## config.mk

```make
export PLATFORM = asap7
export DESIGN_NAME = fetch_redirect_unit
export DESIGN_NICKNAME = d
export VERILOG_FILES = /design/src/rtl/fetch_redirect_unit.sv
export SDC_FILE = /design/constraint.sdc
export NUM_CORES = 1
export LEC_CHECK = 0
export BUFFER_PORTS_ARGS = -buffer_cell BUFx4_ASAP7_75t_R
export CORE_MARGIN = 1.2
export CORE_UTILIZATION = 49
export CORNER = TC
export DETAILED_ROUTE_END_ITERATION = 8
export PLACE_DENSITY = 0.85
export SLEW_MARGIN = 20
export SYNTH_ARGS = -nofsm -noshare
export SYNTH_HDL_FRONTEND = slang
export SYNTH_SLANG_ARGS = --single-unit
```

## constraint.sdc

```tcl
# times in ps, capacitances in fF
create_clock -name i_clk -period 310 [get_ports i_clk]
set_input_delay 31 -clock i_clk [delete_from_list [all_inputs] [get_ports i_clk]]
set_output_delay 31 -clock i_clk [all_outputs]
set_load 3 [all_outputs]
```

## src/rtl/fetch_redirect_unit.sv

```systemverilog
// IF program-counter owner: follows BTB predictions, applies ID-stage mispredict redirects,
// squashes the wrong-path IF/ID slot and keeps saturating branch/mispredict counters.
module fetch_redirect_unit #(
    parameter logic [31:0] RESET_PC = 32'h0000_0000,
    parameter int unsigned CNT_W    = 16
) (
    input  logic             i_clk,
    input  logic             i_rst,
    input  logic             hz_stall,
    input  logic [1:0]       predict,
    input  logic [31:0]      target,
    input  logic             ind_Ctl_branch_in,
    input  logic             MISS,
    input  logic [33:0]      IND_PC_PASS,
    input  logic [31:0]      IND_PC_in,
    output logic [31:0]      o_PC,
    output logic             o_flush_IFID,
    output logic             o_ID_pred_taken,
    output logic [CNT_W-1:0] o_branch_cnt,
    output logic [CNT_W-1:0] o_miss_cnt
);

    typedef enum logic [0:0] {
        StRun,
        StBubble
    } state_e;

    state_e           state_q, state_d;
    logic [31:0]      pc_q, pc_d;
    logic             pred_q, pred_d;
    logic [CNT_W-1:0] branch_cnt_q, branch_cnt_d;
    logic [CNT_W-1:0] miss_cnt_q, miss_cnt_d;

    logic             accept;
    logic             branch_seen;
    logic [31:0]      redirect_pc;
    logic             unused_pass_msb;

    assign unused_pass_msb = IND_PC_PASS[33];

    // In the bubble slot, ID holds the squashed instruction, so its resolution is meaningless.
    assign branch_seen = (state_q == StRun) && !hz_stall && ind_Ctl_branch_in;
    assign accept      = branch_seen && MISS;
    assign redirect_pc = IND_PC_PASS[32] ? IND_PC_PASS[31:0] : IND_PC_in + 32'd4;

    always_comb begin
        state_d      = StRun;
        pc_d         = pc_q;
        pred_d       = pred_q;
        branch_cnt_d = branch_cnt_q;
        miss_cnt_d   = miss_cnt_q;

        if (accept) begin
            state_d = StBubble;
            pc_d    = redirect_pc;
            pred_d  = 1'b0;
        end else if (!hz_stall) begin
            pc_d   = predict[1] ? target : pc_q + 32'd4;
            pred_d = predict[1];
        end

        if (branch_seen && (branch_cnt_q != {CNT_W{1'b1}})) begin
            branch_cnt_d = branch_cnt_q + 1'b1;
        end
        if (accept && (miss_cnt_q != {CNT_W{1'b1}})) begin
            miss_cnt_d = miss_cnt_q + 1'b1;
        end
    end

    always_ff @(posedge i_clk) begin
        if (i_rst) begin
            state_q      <= StRun;
            pc_q         <= RESET_PC;
            pred_q       <= 1'b0;
            branch_cnt_q <= '0;
            miss_cnt_q   <= '0;
        end else begin
            state_q      <= state_d;
            pc_q         <= pc_d;
            pred_q       <= pred_d;
            branch_cnt_q <= branch_cnt_d;
            miss_cnt_q   <= miss_cnt_d;
        end
    end

    assign o_flush_IFID    = accept && !i_rst;
    assign o_PC            = pc_q;
    assign o_ID_pred_taken = pred_q;
    assign o_branch_cnt    = branch_cnt_q;
    assign o_miss_cnt      = miss_cnt_q;

endmodule

```

==> results.md, run 1 <==
* Fin nets at 939
* # setup viols final at 0
* Total Routing Usage GR at 0.115
* Max Slew Vio Count at 0
* Antenna Nets Post-Route at 0
* Multi-input gate area at 49.2 um^2
* Post-Syn Nets at between 700 and 800
* DR DRC count at 0
* Hold WC Path Type: primary input to register
* RR Startpoint: o_PC[2]
* Overflow after GRT at 0
* CP startpoint kind: register
* Fin util at 0.662
* Routability cong. at about 0.62
* Synth area leaders: DFFHQNx1 (26%), OA21x2 (6.3%), OA211x2 (5.6%), XNOR2x2 (5.4%), NAND2x1 (4.9%)
* H-tree depth reported by CTS at 3
* Vias in the first global route at approximately 6,600
* Worst Max-Slew Pin Slew at 117 ps
* Most frequent cell after synthesis: INVx1
* M2 Routed Length at between 600 and 700 um
* Clk Latency, worst-skew pair at around 64 ps
* Die Area at 217 um^2
* Top cells by count, synth: INVx1 (76), DFFHQNx1 (66), OA21x2 (46)
* Crit share post-route at 0.996
* PnR Total Power at 0.710 mW
* Reg2reg end: o_PC[29]
* CTS tree: built
* Critical path type: register to register
* Top layer in use: M5
* Hold wc startpoint: i_rst
* Clk sinks at 66
* Final wirelength at 2040 um
* Register bit total from synthesis at 66
* # port buffers at about 170
* CP Data Arrival Time at around 370 ps
* Maximum clock frequency at approximately 3200 MHz
* Dpl hpwl at ~1700 um
* Leak at 100 nW
* Clock Root Buffer: BUFx4
* Std-Cell Core Area at around 150 um^2
* Post-CTS Resized at 0
* Headroom to the max-slew limit at 0.634
* Die X-Extent at 14.7 um
* PD cells at 7200 mW/mm^2
* Hold Crit Endpoint: o_branch_cnt[15]
* Yosys cell types at 34
* R2r setup slk at 1 ps
* Crit path required time at roughly 370 ps
* Mean Syn Cell Area at between 0.1 and 0.15 um^2
* Worst IR Drop VDD at 2.77 mV
* Pre-antenna DRT Iters at 4
* Fin area at ~99 um^2
* Cells after DPL at 910
* Antenna diode count at 0
* Worst Hold Depth at 3
* Reg2Reg Depth at 7
* Post-Layout Cell Count at ~930
* First-pass GRT wire length at 3200 um
* Largest net degree at the start of global routing at 42
* Via density at approximately 7.4
* RSZ-0062 raised after global routing: false
* Placed cell area at ~96 um^2
* Synth warnings at 1
* IO Count at 171
* Fin. Hold Viols at 0
* CP endpoint kind: register
* Die Ht at 14.7 um
* Synth Flop Type: DFFHQNx1
* Post-synth ARST share at 0
* Clock Path Buffers at 2
* Tmin final at between 300 and 400 ps
* Crit Path Max Fanout at 8
* Share of layout cells above drive strength 1 at 0.517
* M4 routed WL at 318 um
* Wire per inst at between 2 and 2.5 um
* M3 WL at ~960 um
* Hold WS at 6.39 ps
* Register area share after synthesis at 0.259
* Cell taking the most area after synthesis: DFFHQNx1
* CTS Buf Count at 9
* Synthesis-to-layout area growth at 32.5%
* FF+latch area at approximately 19 um^2
* Number of vias in the routed layout at 6,849
* Status: completed
* Initial Util at 0.500
* Yosys top cell area share at 0.259
* Post-Syn Area at approximately 74 um^2
* Maximum Capacitance Violations at 0
* Synth Instances at roughly 640
* Clock transition at path regs at ~25 ps
* Iter 0 DRT Violations at approximately 180
* Cell Rows at between 40 and 50
* Filler Cell Count at 780
* Setup Skew at between 4 and 5 ps
## metrics by stage
stage               TNS (ps)  worst slack, ps
floorplan              -34.6            -12.2
global placement           0             2.51
detailed placement         0             1.49
CTS                        0             4.94
global route               0            0.257
finish                     0             1.23
## power by group
part           internal, mW  switching (mW)
Combinational         0.107          0.0834
Clock                 0.147           0.101
Sequential            0.263         0.00756
Total                 0.518           0.192
## per-layer routing
| metal | GRT usage | vias to the layer above |
|---|---|---|
| M1 | - | 2631 |
| M6 | 0 | 0 |
| M4 | 0.0480 | 96 |
| M5 | 0.0384 | 0 |
| M2 | 0.240 | 3572 |
| M3 | 0.235 | 550 |
| M7 | 0 | - |
## layout make-up
cell class,count,area share
clock inverters,3,0.00251
repair buffers,220,0.221
multi-input cells,461,0.499
well taps,90,0.0266
clock buffers,13,0.0223
inverters,76,0.0339
flip-flops and latches,66,0.195
## logic make-up (layout without fill, tap and decap cells)
family / count (synthesis) / count (layout) / share of synthesized area
xor gates and xnor gates: 50 / 50 / 0.109
AOI/OAI and AO/OA: 154 / 154 / 0.229
buffers and inverters: 112 / 312 / 0.0821
and+or+nand+nor: 256 / 257 / 0.321
DFF: 66 / 66 / 0.259
## flip-flops by register name, indices dropped and copies added (netlist names)
name / flops
o_branch_cnt: 16
state_q: 1
o_ID_pred_taken: 1
o_miss_cnt: 16
o_PC: 32
## worst max-delay path: stages, from the launching register on
cell,delay (ps)
DFFHQNx1,56
OR4x1,50
BUFx3,31
OR2x2,30
OR3x1,38
OA211x2,43
OA21x2,24
OR3x1,29
## worst max path at each step
stage	startpoint	slack, ps	end
after floorplan	o_PC[2]	-12	o_PC[18]
after global placement	o_PC[8]	3	o_PC[20]
after detailed placement	o_PC[8]	1	o_PC[20]
after CTS	o_PC[4]	5	o_PC[29]
after global routing	o_PC[2]	0.3	o_PC[29]
final	o_PC[2]	1	o_PC[29]
## cells in the final DEF, fill, tap and decap left out, types with 2 or more instances in the layout
| master | n |
|---|---|
| BUFx6f | 2 |
| INVx1 | 75 |
| AOI21x1 | 5 |
| OR5x1 | 6 |
| OR3x1 | 40 |
| DFFHQNx1 | 66 |
| BUFx24 | 2 |
| OR2x2 | 26 |
| NOR2x1 | 8 |
| OA211x2 | 36 |
| OR4x2 | 7 |
| OA21x2 | 46 |
| OR2x4 | 2 |
| AND3x1 | 40 |
| XNOR2x2 | 25 |
| AND2x2 | 34 |
| XOR2x2 | 18 |
| AO32x1 | 5 |
| BUFx10 | 2 |
| NAND2x1 | 42 |
| AO221x1 | 11 |
| AO21x1 | 32 |
| AND4x1 | 23 |
| XNOR2x1 | 7 |
| OAI21x1 | 15 |
| BUFx3 | 49 |
| OR4x1 | 18 |
| AND5x1 | 6 |
| BUFx4 | 177 |
| NOR3x1 | 3 |
| INVx3 | 2 |
## what timing repair did
action / CTS / global route
hold endpoints to repair: 3 / 0
setup buffers: 1 / 0
endpoints found under the setup margin: 2 / 1
gates cloned: 1 / 0
hold buffers: 1 / 0
pin swaps: 1 / 1
No activity file was read; power rests on OpenSTA's default activity.
==> run 2, diff against run 1 <==
CELL_PAD_IN_SITES_DETAIL_PLACEMENT = 0   (was unset)
CELL_PAD_IN_SITES_GLOBAL_PLACEMENT = 1   (was unset)
CORE_UTILIZATION = 37   (was 49)
==> run 2 against run 1 <==
Effect of this change: power is 0.33% higher; critical path depth unchanged; flip-flop and latch count is the same; utilization down 15 points; highest routed layer unchanged; largest power group unchanged; critical endpoint unchanged.
==> results.md, run 2 (synthesis results as in run 1) <==
* Critical path type: register to register
* Via density at 7.19 (-2.4%)
* M4 routed WL at 229 um (-28%)
* DR DRC count at 0 (unchanged)
* CP startpoint kind: register
* First-pass GRT wire length at 3340 um (+4.2%)
* Worst IR Drop VDD at 2.54 mV (-8.5%)
* Initial Util at 0.384 (-0.116)
* Tmin final at 307 ps (-1.90 ps)
* Worst path most repeated cell: OR3x1
* Crit Path Max Fanout at 8 (unchanged)
* Vias in the first global route at 6,579 (-0.96%)
* Iter 0 DRT Violations at 155 (-12%)
* CP max stage delay at 56 ps (about the same)
* CTS Buf Count at 9 (unchanged)
* Die Ht at 16.6 um (+13%)
* Final wirelength at 2160 um (+5.9%)
* Clock transition at path regs at 25 ps (about the same)
* Maximum clock frequency at 3260 MHz (+0.62%)
* Number of vias in the routed layout at 6,820 (-0.42%)
* Fin area at 99.8 um^2 (+1.2%)
* Headroom to the max-slew limit at 0.745 (+0.111)
* Commonest cells after routing, fill and taps aside: BUFx4 (177), INVx1 (75), DFFHQNx1 (66), BUFx3 (54), OA21x2 (46)
* # port buffers at 168 (unchanged)
* Setup TNS at 0 ps (unchanged)
* Leak at 102 nW (+1.6%)
* Critical Path Sink: o_PC[29]
* Dpl hpwl at 1750 um (+5.2%)
* Max reg flops at 32 (unchanged)
* Hold WC Path Type: primary input to register
* CP top delay family: simple AND/OR/NAND/NOR gates
* Die X-Extent at 16.6 um (+13%)
* RSZ-0062 raised after global routing: true
* Worst-path cell chain: OR4x1 > BUFx6f > OR2x2 > OR3x1 > OA211x2 > OA21x2 > OR3x1
* Largest net degree at the start of global routing at 31 (-26%)
* Slowest stage cell on the critical path: DFFHQNx1
* M3 WL at 1040 um (+7.7%)
* PD cells at 7130 mW/mm^2 (-0.90%)
* Cell Rows at 51 (+13%)
* Top layer in use: M5
* Reg2reg end: o_PC[29]
* Cells after DPL at 928 (+2.0%)
* RR Startpoint: o_PC[5]
* R2r setup slk at 3 ps (+2 ps)
* Post-Layout Cell Count at 948 (+2.0%)
* Clk Latency, worst-skew pair at 64 ps (about the same)
* Hold WS at 7.26 ps (+0.869 ps)
* Pre-antenna DRT Iters at 4 (unchanged)
* Std-Cell Core Area at 194 um^2 (+30%)
* Clk sinks at 66 (unchanged)
* Maximum Capacitance Violations at 0 (unchanged)
* Worst Max-Slew Pin Slew at 81.7 ps (-35.4 ps)
* CP Data Arrival Time at 366 ps (-3 ps)
* Max Slew Vio Count at 0 (unchanged)
* Hold wc startpoint: i_rst
* Reg2Reg Depth at 7 (unchanged)
* PnR Total Power at 0.712 mW (+0.33%)
* Antenna diode count at 0 (unchanged)
* Total Routing Usage GR at 0.0928 (-0.0227)
* Fin nets at 947 (+0.85%)
* Overflow after GRT at 0 (unchanged)
* # setup viols final at 0 (unchanged)
* CTS tree: built
* Setup Skew at 4.93 ps (+0.724 ps)
* Most common cell after layout, fill and taps aside: BUFx4
* IO Count at 171 (unchanged)
* CP bufs+invs at 1 (unchanged)
* M2 Routed Length at 799 um (+20%)
* Number of cells on the critical path at 7 (unchanged)
* Routability cong. at 0.606 (-1.7%)
* Placed cell area at 96.9 um^2 (+1.0%)
* Clock Root Buffer: BUFx4
* H-tree depth reported by CTS at 3 (unchanged)
* CP endpoint kind: register
* Crit share post-route at 0.990 (-0.00612)
* Share of layout cells above drive strength 1 at 0.521 (+0.00399)
* Die Area at 275 um^2 (+27%)
* Clock Path Buffers at 2 (unchanged)
* Antenna Nets Post-Route at 0 (unchanged)
* Fin. Hold Viols at 0 (unchanged)
* Synthesis-to-layout area growth at 34.1%
* Crit path required time at 369 ps (about the same)
* Status: completed
* Critical Path Source: o_PC[5]
* Wire per inst at 2.28 um (+3.8%)
## run 2: power by group
| part | internal (mW) | switching [mW] | leakage [nW] | total [mW] |
|---|---|---|---|---|
| Combinational | 0.110 | 0.0846 | 83.9 | 0.194 |
| Sequential | 0.263 | 0.00744 | 14.7 | 0.271 |
| Clock | 0.150 | 0.0971 | 3.33 | 0.247 |
## run 2: worst min path at each step
stage	to	slack [ps]	cells past startpoint
floorplan	o_branch_cnt[15]	53	2
global placement	o_branch_cnt[15]	57	1
detailed placement	o_branch_cnt[15]	59	1
CTS	o_miss_cnt[15]	8	3
global route	o_miss_cnt[15]	7	3
finish	o_miss_cnt[15]	7	3
## run 2: final cells by class
cell class,instances,area [um^2]
multi-input combinational,461,49.2
clock inverter,1,0.0729
clock buffer,14,2.32
fill,1057,94.2
timing repair buffer,228,22.7
sequential,66,19.2
inverter,76,3.34
tap,102,2.97
## run 2: per-stage QoR
stage	worst slack [ps]	utilization
floorplan	-12.2	-
finish	3.12	0.514
CTS	1.65	0.513
global route	-0.606	0.514
detailed placement	0.0366	0.499
global placement	0.295	0.499
## run 2: metal layers
| layer | vias to the layer above | track usage |
|---|---|---|
| M1 | 2646 | - |
| M5 | 0 | 0.0311 |
| M7 | - | 0 |
| M6 | 0 | 0 |
| M2 | 3596 | 0.201 |
| M3 | 469 | 0.187 |
| M4 | 109 | 0.0300 |
## run 2: timing repair
action                                 4_1_cts  5_1_grt
hold buffers                                 1        0
gates cloned                                 1        0
setup buffers                                1        2
pin swaps                                    1        2
gates resized for setup                      0        2
setup endpoints to repair                    3        2
endpoints found under the hold margin        2        0
## run 2: worst reg2reg max path, stage delays in order (launching register included)
cell and delay, ps:
DFFHQNx1 56, OR4x1 53, BUFx6f 28, OR2x2 31
OR3x1 38, OA211x2 43, OA21x2 24, OR3x1 29
==> run 3, diff against run 2 <==
REMOVE_ABC_BUFFERS = 1   (was unset)
==> run 3 against run 2 <==
Effect of this change: worst setup slack improved by 1.6 ps; largest power group unchanged; die area unchanged; non-clock buffer count grew 8; sequential power is essentially flat; flip-flop and latch count unchanged; final area decreased by 0.18%; routed wire length up 1.4%; fmax up 0.53%; worst hold slack improved by 2.8 ps; sequential share of layout area about the same; via count increased by 0.63%; power is 9.2% lower.
==> results.md, run 3 (synthesis results as in run 1) <==
* Pre-antenna DRT Iters at 5 (+1)
* CTS Buf Count at 9 (unchanged)
* RSZ-0062 raised after global routing: false
* Overflow after GRT at 0 (unchanged)
* Share of layout cells above drive strength 1 at 0.525 (+0.00393)
* Largest net degree at the start of global routing at 42 (+35%)
* Clock Path Buffers at 2 (unchanged)
* DR DRC count at 0 (unchanged)
* # setup viols final at 0 (unchanged)
* Die X-Extent at 16.6 um (unchanged)
* First-pass GRT wire length at 3360 um (+0.57%)
* Die Area at 275 um^2 (unchanged)
* Post-Layout Cell Count at 955 (+0.74%)
* Final wirelength at 2190 um (+1.4%)
* PD cells at 6480 mW/mm^2 (-9.1%)
* Cells after DPL at 928 (unchanged)
* Synthesis-to-layout area growth at 33.9%
* Tmin final at 305 ps (-1.62 ps)
* R2r setup slk at 5 ps (+2 ps)
* CP endpoint kind: register
* Crit share post-route at 0.985 (-0.00521)
* Max Slew Vio Count at 0 (unchanged)
* Clk sinks at 66 (unchanged)
* Antenna Nets Post-Route at 0 (unchanged)
* Crit path required time at 368 ps (about the same)
* Clock transition at path regs at 21 ps (-4 ps)
* Max reg flops at 32 (unchanged)
* Antenna diode count at 0 (unchanged)
* Fin nets at 955 (+0.84%)
* Std-Cell Core Area at 194 um^2 (unchanged)
* Headroom to the max-slew limit at 0.618 (-0.127)
* Fin area at 99.7 um^2 (-0.18%)
* Worst Max-Slew Pin Slew at 122 ps (+40.6 ps)
* CP Data Arrival Time at 364 ps (-2 ps)
* # port buffers at 168 (unchanged)
* CP startpoint kind: register
* Maximum clock frequency at 3280 MHz (+0.53%)
* Initial Util at 0.384 (unchanged)
* Iter 0 DRT Violations at 178 (+15%)
* H-tree depth reported by CTS at 3 (unchanged)
* Dpl hpwl at 1730 um (-1.4%)
* Setup Skew at 3.49 ps (-1.43 ps)
* Maximum Capacitance Violations at 0 (unchanged)
* Wire per inst at 2.30 um (+0.69%)
* Routability cong. at 0.582 (-3.9%)
* Vias in the first global route at 6,449 (-2.0%)
* Leak at 102 nW (+0.16%)
* PnR Total Power at 0.646 mW (-9.2%)
* Critical path type: register to register
* IO Count at 171 (unchanged)
* Clk Latency, worst-skew pair at 63 ps (-2 ps)
* Placed cell area at 96.9 um^2 (about the same)
* Via density at 7.19 (-0.11%)
* Cell Rows at 51 (unchanged)
* Total Routing Usage GR at 0.0940 (+0.00122)
* CTS tree: built
* Die Ht at 16.6 um (unchanged)
* Number of vias in the routed layout at 6,863 (+0.63%)
* Clock Root Buffer: BUFx4
* Most common cell after layout, fill and taps aside: BUFx4
* Worst IR Drop VDD at 2.68 mV (+5.4%)
* Hold WC Path Type: primary input to register
* Crit Path Max Fanout at 5 (-3)
* Commonest cells after routing, fill and taps aside: BUFx4 (177), INVx1 (75), DFFHQNx1 (66), BUFx3 (63), OA21x2 (46)
* Status: completed
* Fin. Hold Viols at 0 (unchanged)
-- run 3: through the flow --
step	utilization	setup WS, ps	TNS, ps	hold WS, ps
floorplan	-	-20.5	-141	25.7
global placement	0.499	1.47	0	56.5
detailed placement	0.499	-0.350	-0.350	57.4
CTS	0.509	0.318	0	7.50
global route	0.514	0.0940	0	6.07
finish	0.514	4.74	0	10.0
-- run 3: final timing paths --
kind / startpoint / to / depth (start not counted)
worst max register to register: o_PC[16] / o_PC[27] / 7
worst min register to register: o_branch_cnt[15] / o_branch_cnt[15] / 1
worst max-delay path: o_PC[16] / o_PC[27] / 7
worst min-delay path: i_rst / o_miss_cnt[15] / 3
-- run 3: cell type report --
type,count,area (um^2)
clock buffers,13,1.56
clock inverters,1,0.0729
fillers,1036,94.4
inverters,76,3.34
multi-input cells,461,49.2
flip-flops and latches,66,19.2
well taps,102,2.97
repair buffers,236,23.3
-- run 3: per-layer routing --
layer  wire, um  track usage  up-vias  share of wire
M7            0            0        -              0
M6            0            0        0              0
M5           63       0.0195        0          0.029
M4          271       0.0388       89           0.12
M3         1040        0.188      521           0.47
M2          820        0.209     3594           0.37
M1            -            -     2659              -
-- run 3: timing repair --
action	CTS	global route
setup buffers	2	9
setup endpoints to repair	2	4
endpoints found under the hold margin	3	0
resized for setup	0	1
gates cloned	1	0
pin swaps	2	4
hold buffers	1	0
-- run 3: worst max-delay path: stages, from the launching register on --
cell and delay, ps:
DFFHQNx1 57, BUFx3 25, OR4x1 32, OR4x2 56, OR4x1 52, XNOR2x1 26, AO21x1 22, AO221x1 30
-- run 3: power breakdown --
group	leakage (nW)	internal, mW	switching (mW)
sequential	14.7	0.264	0.00725
combinational	85.3	0.110	0.0846
clock	2.04	0.0920	0.0891
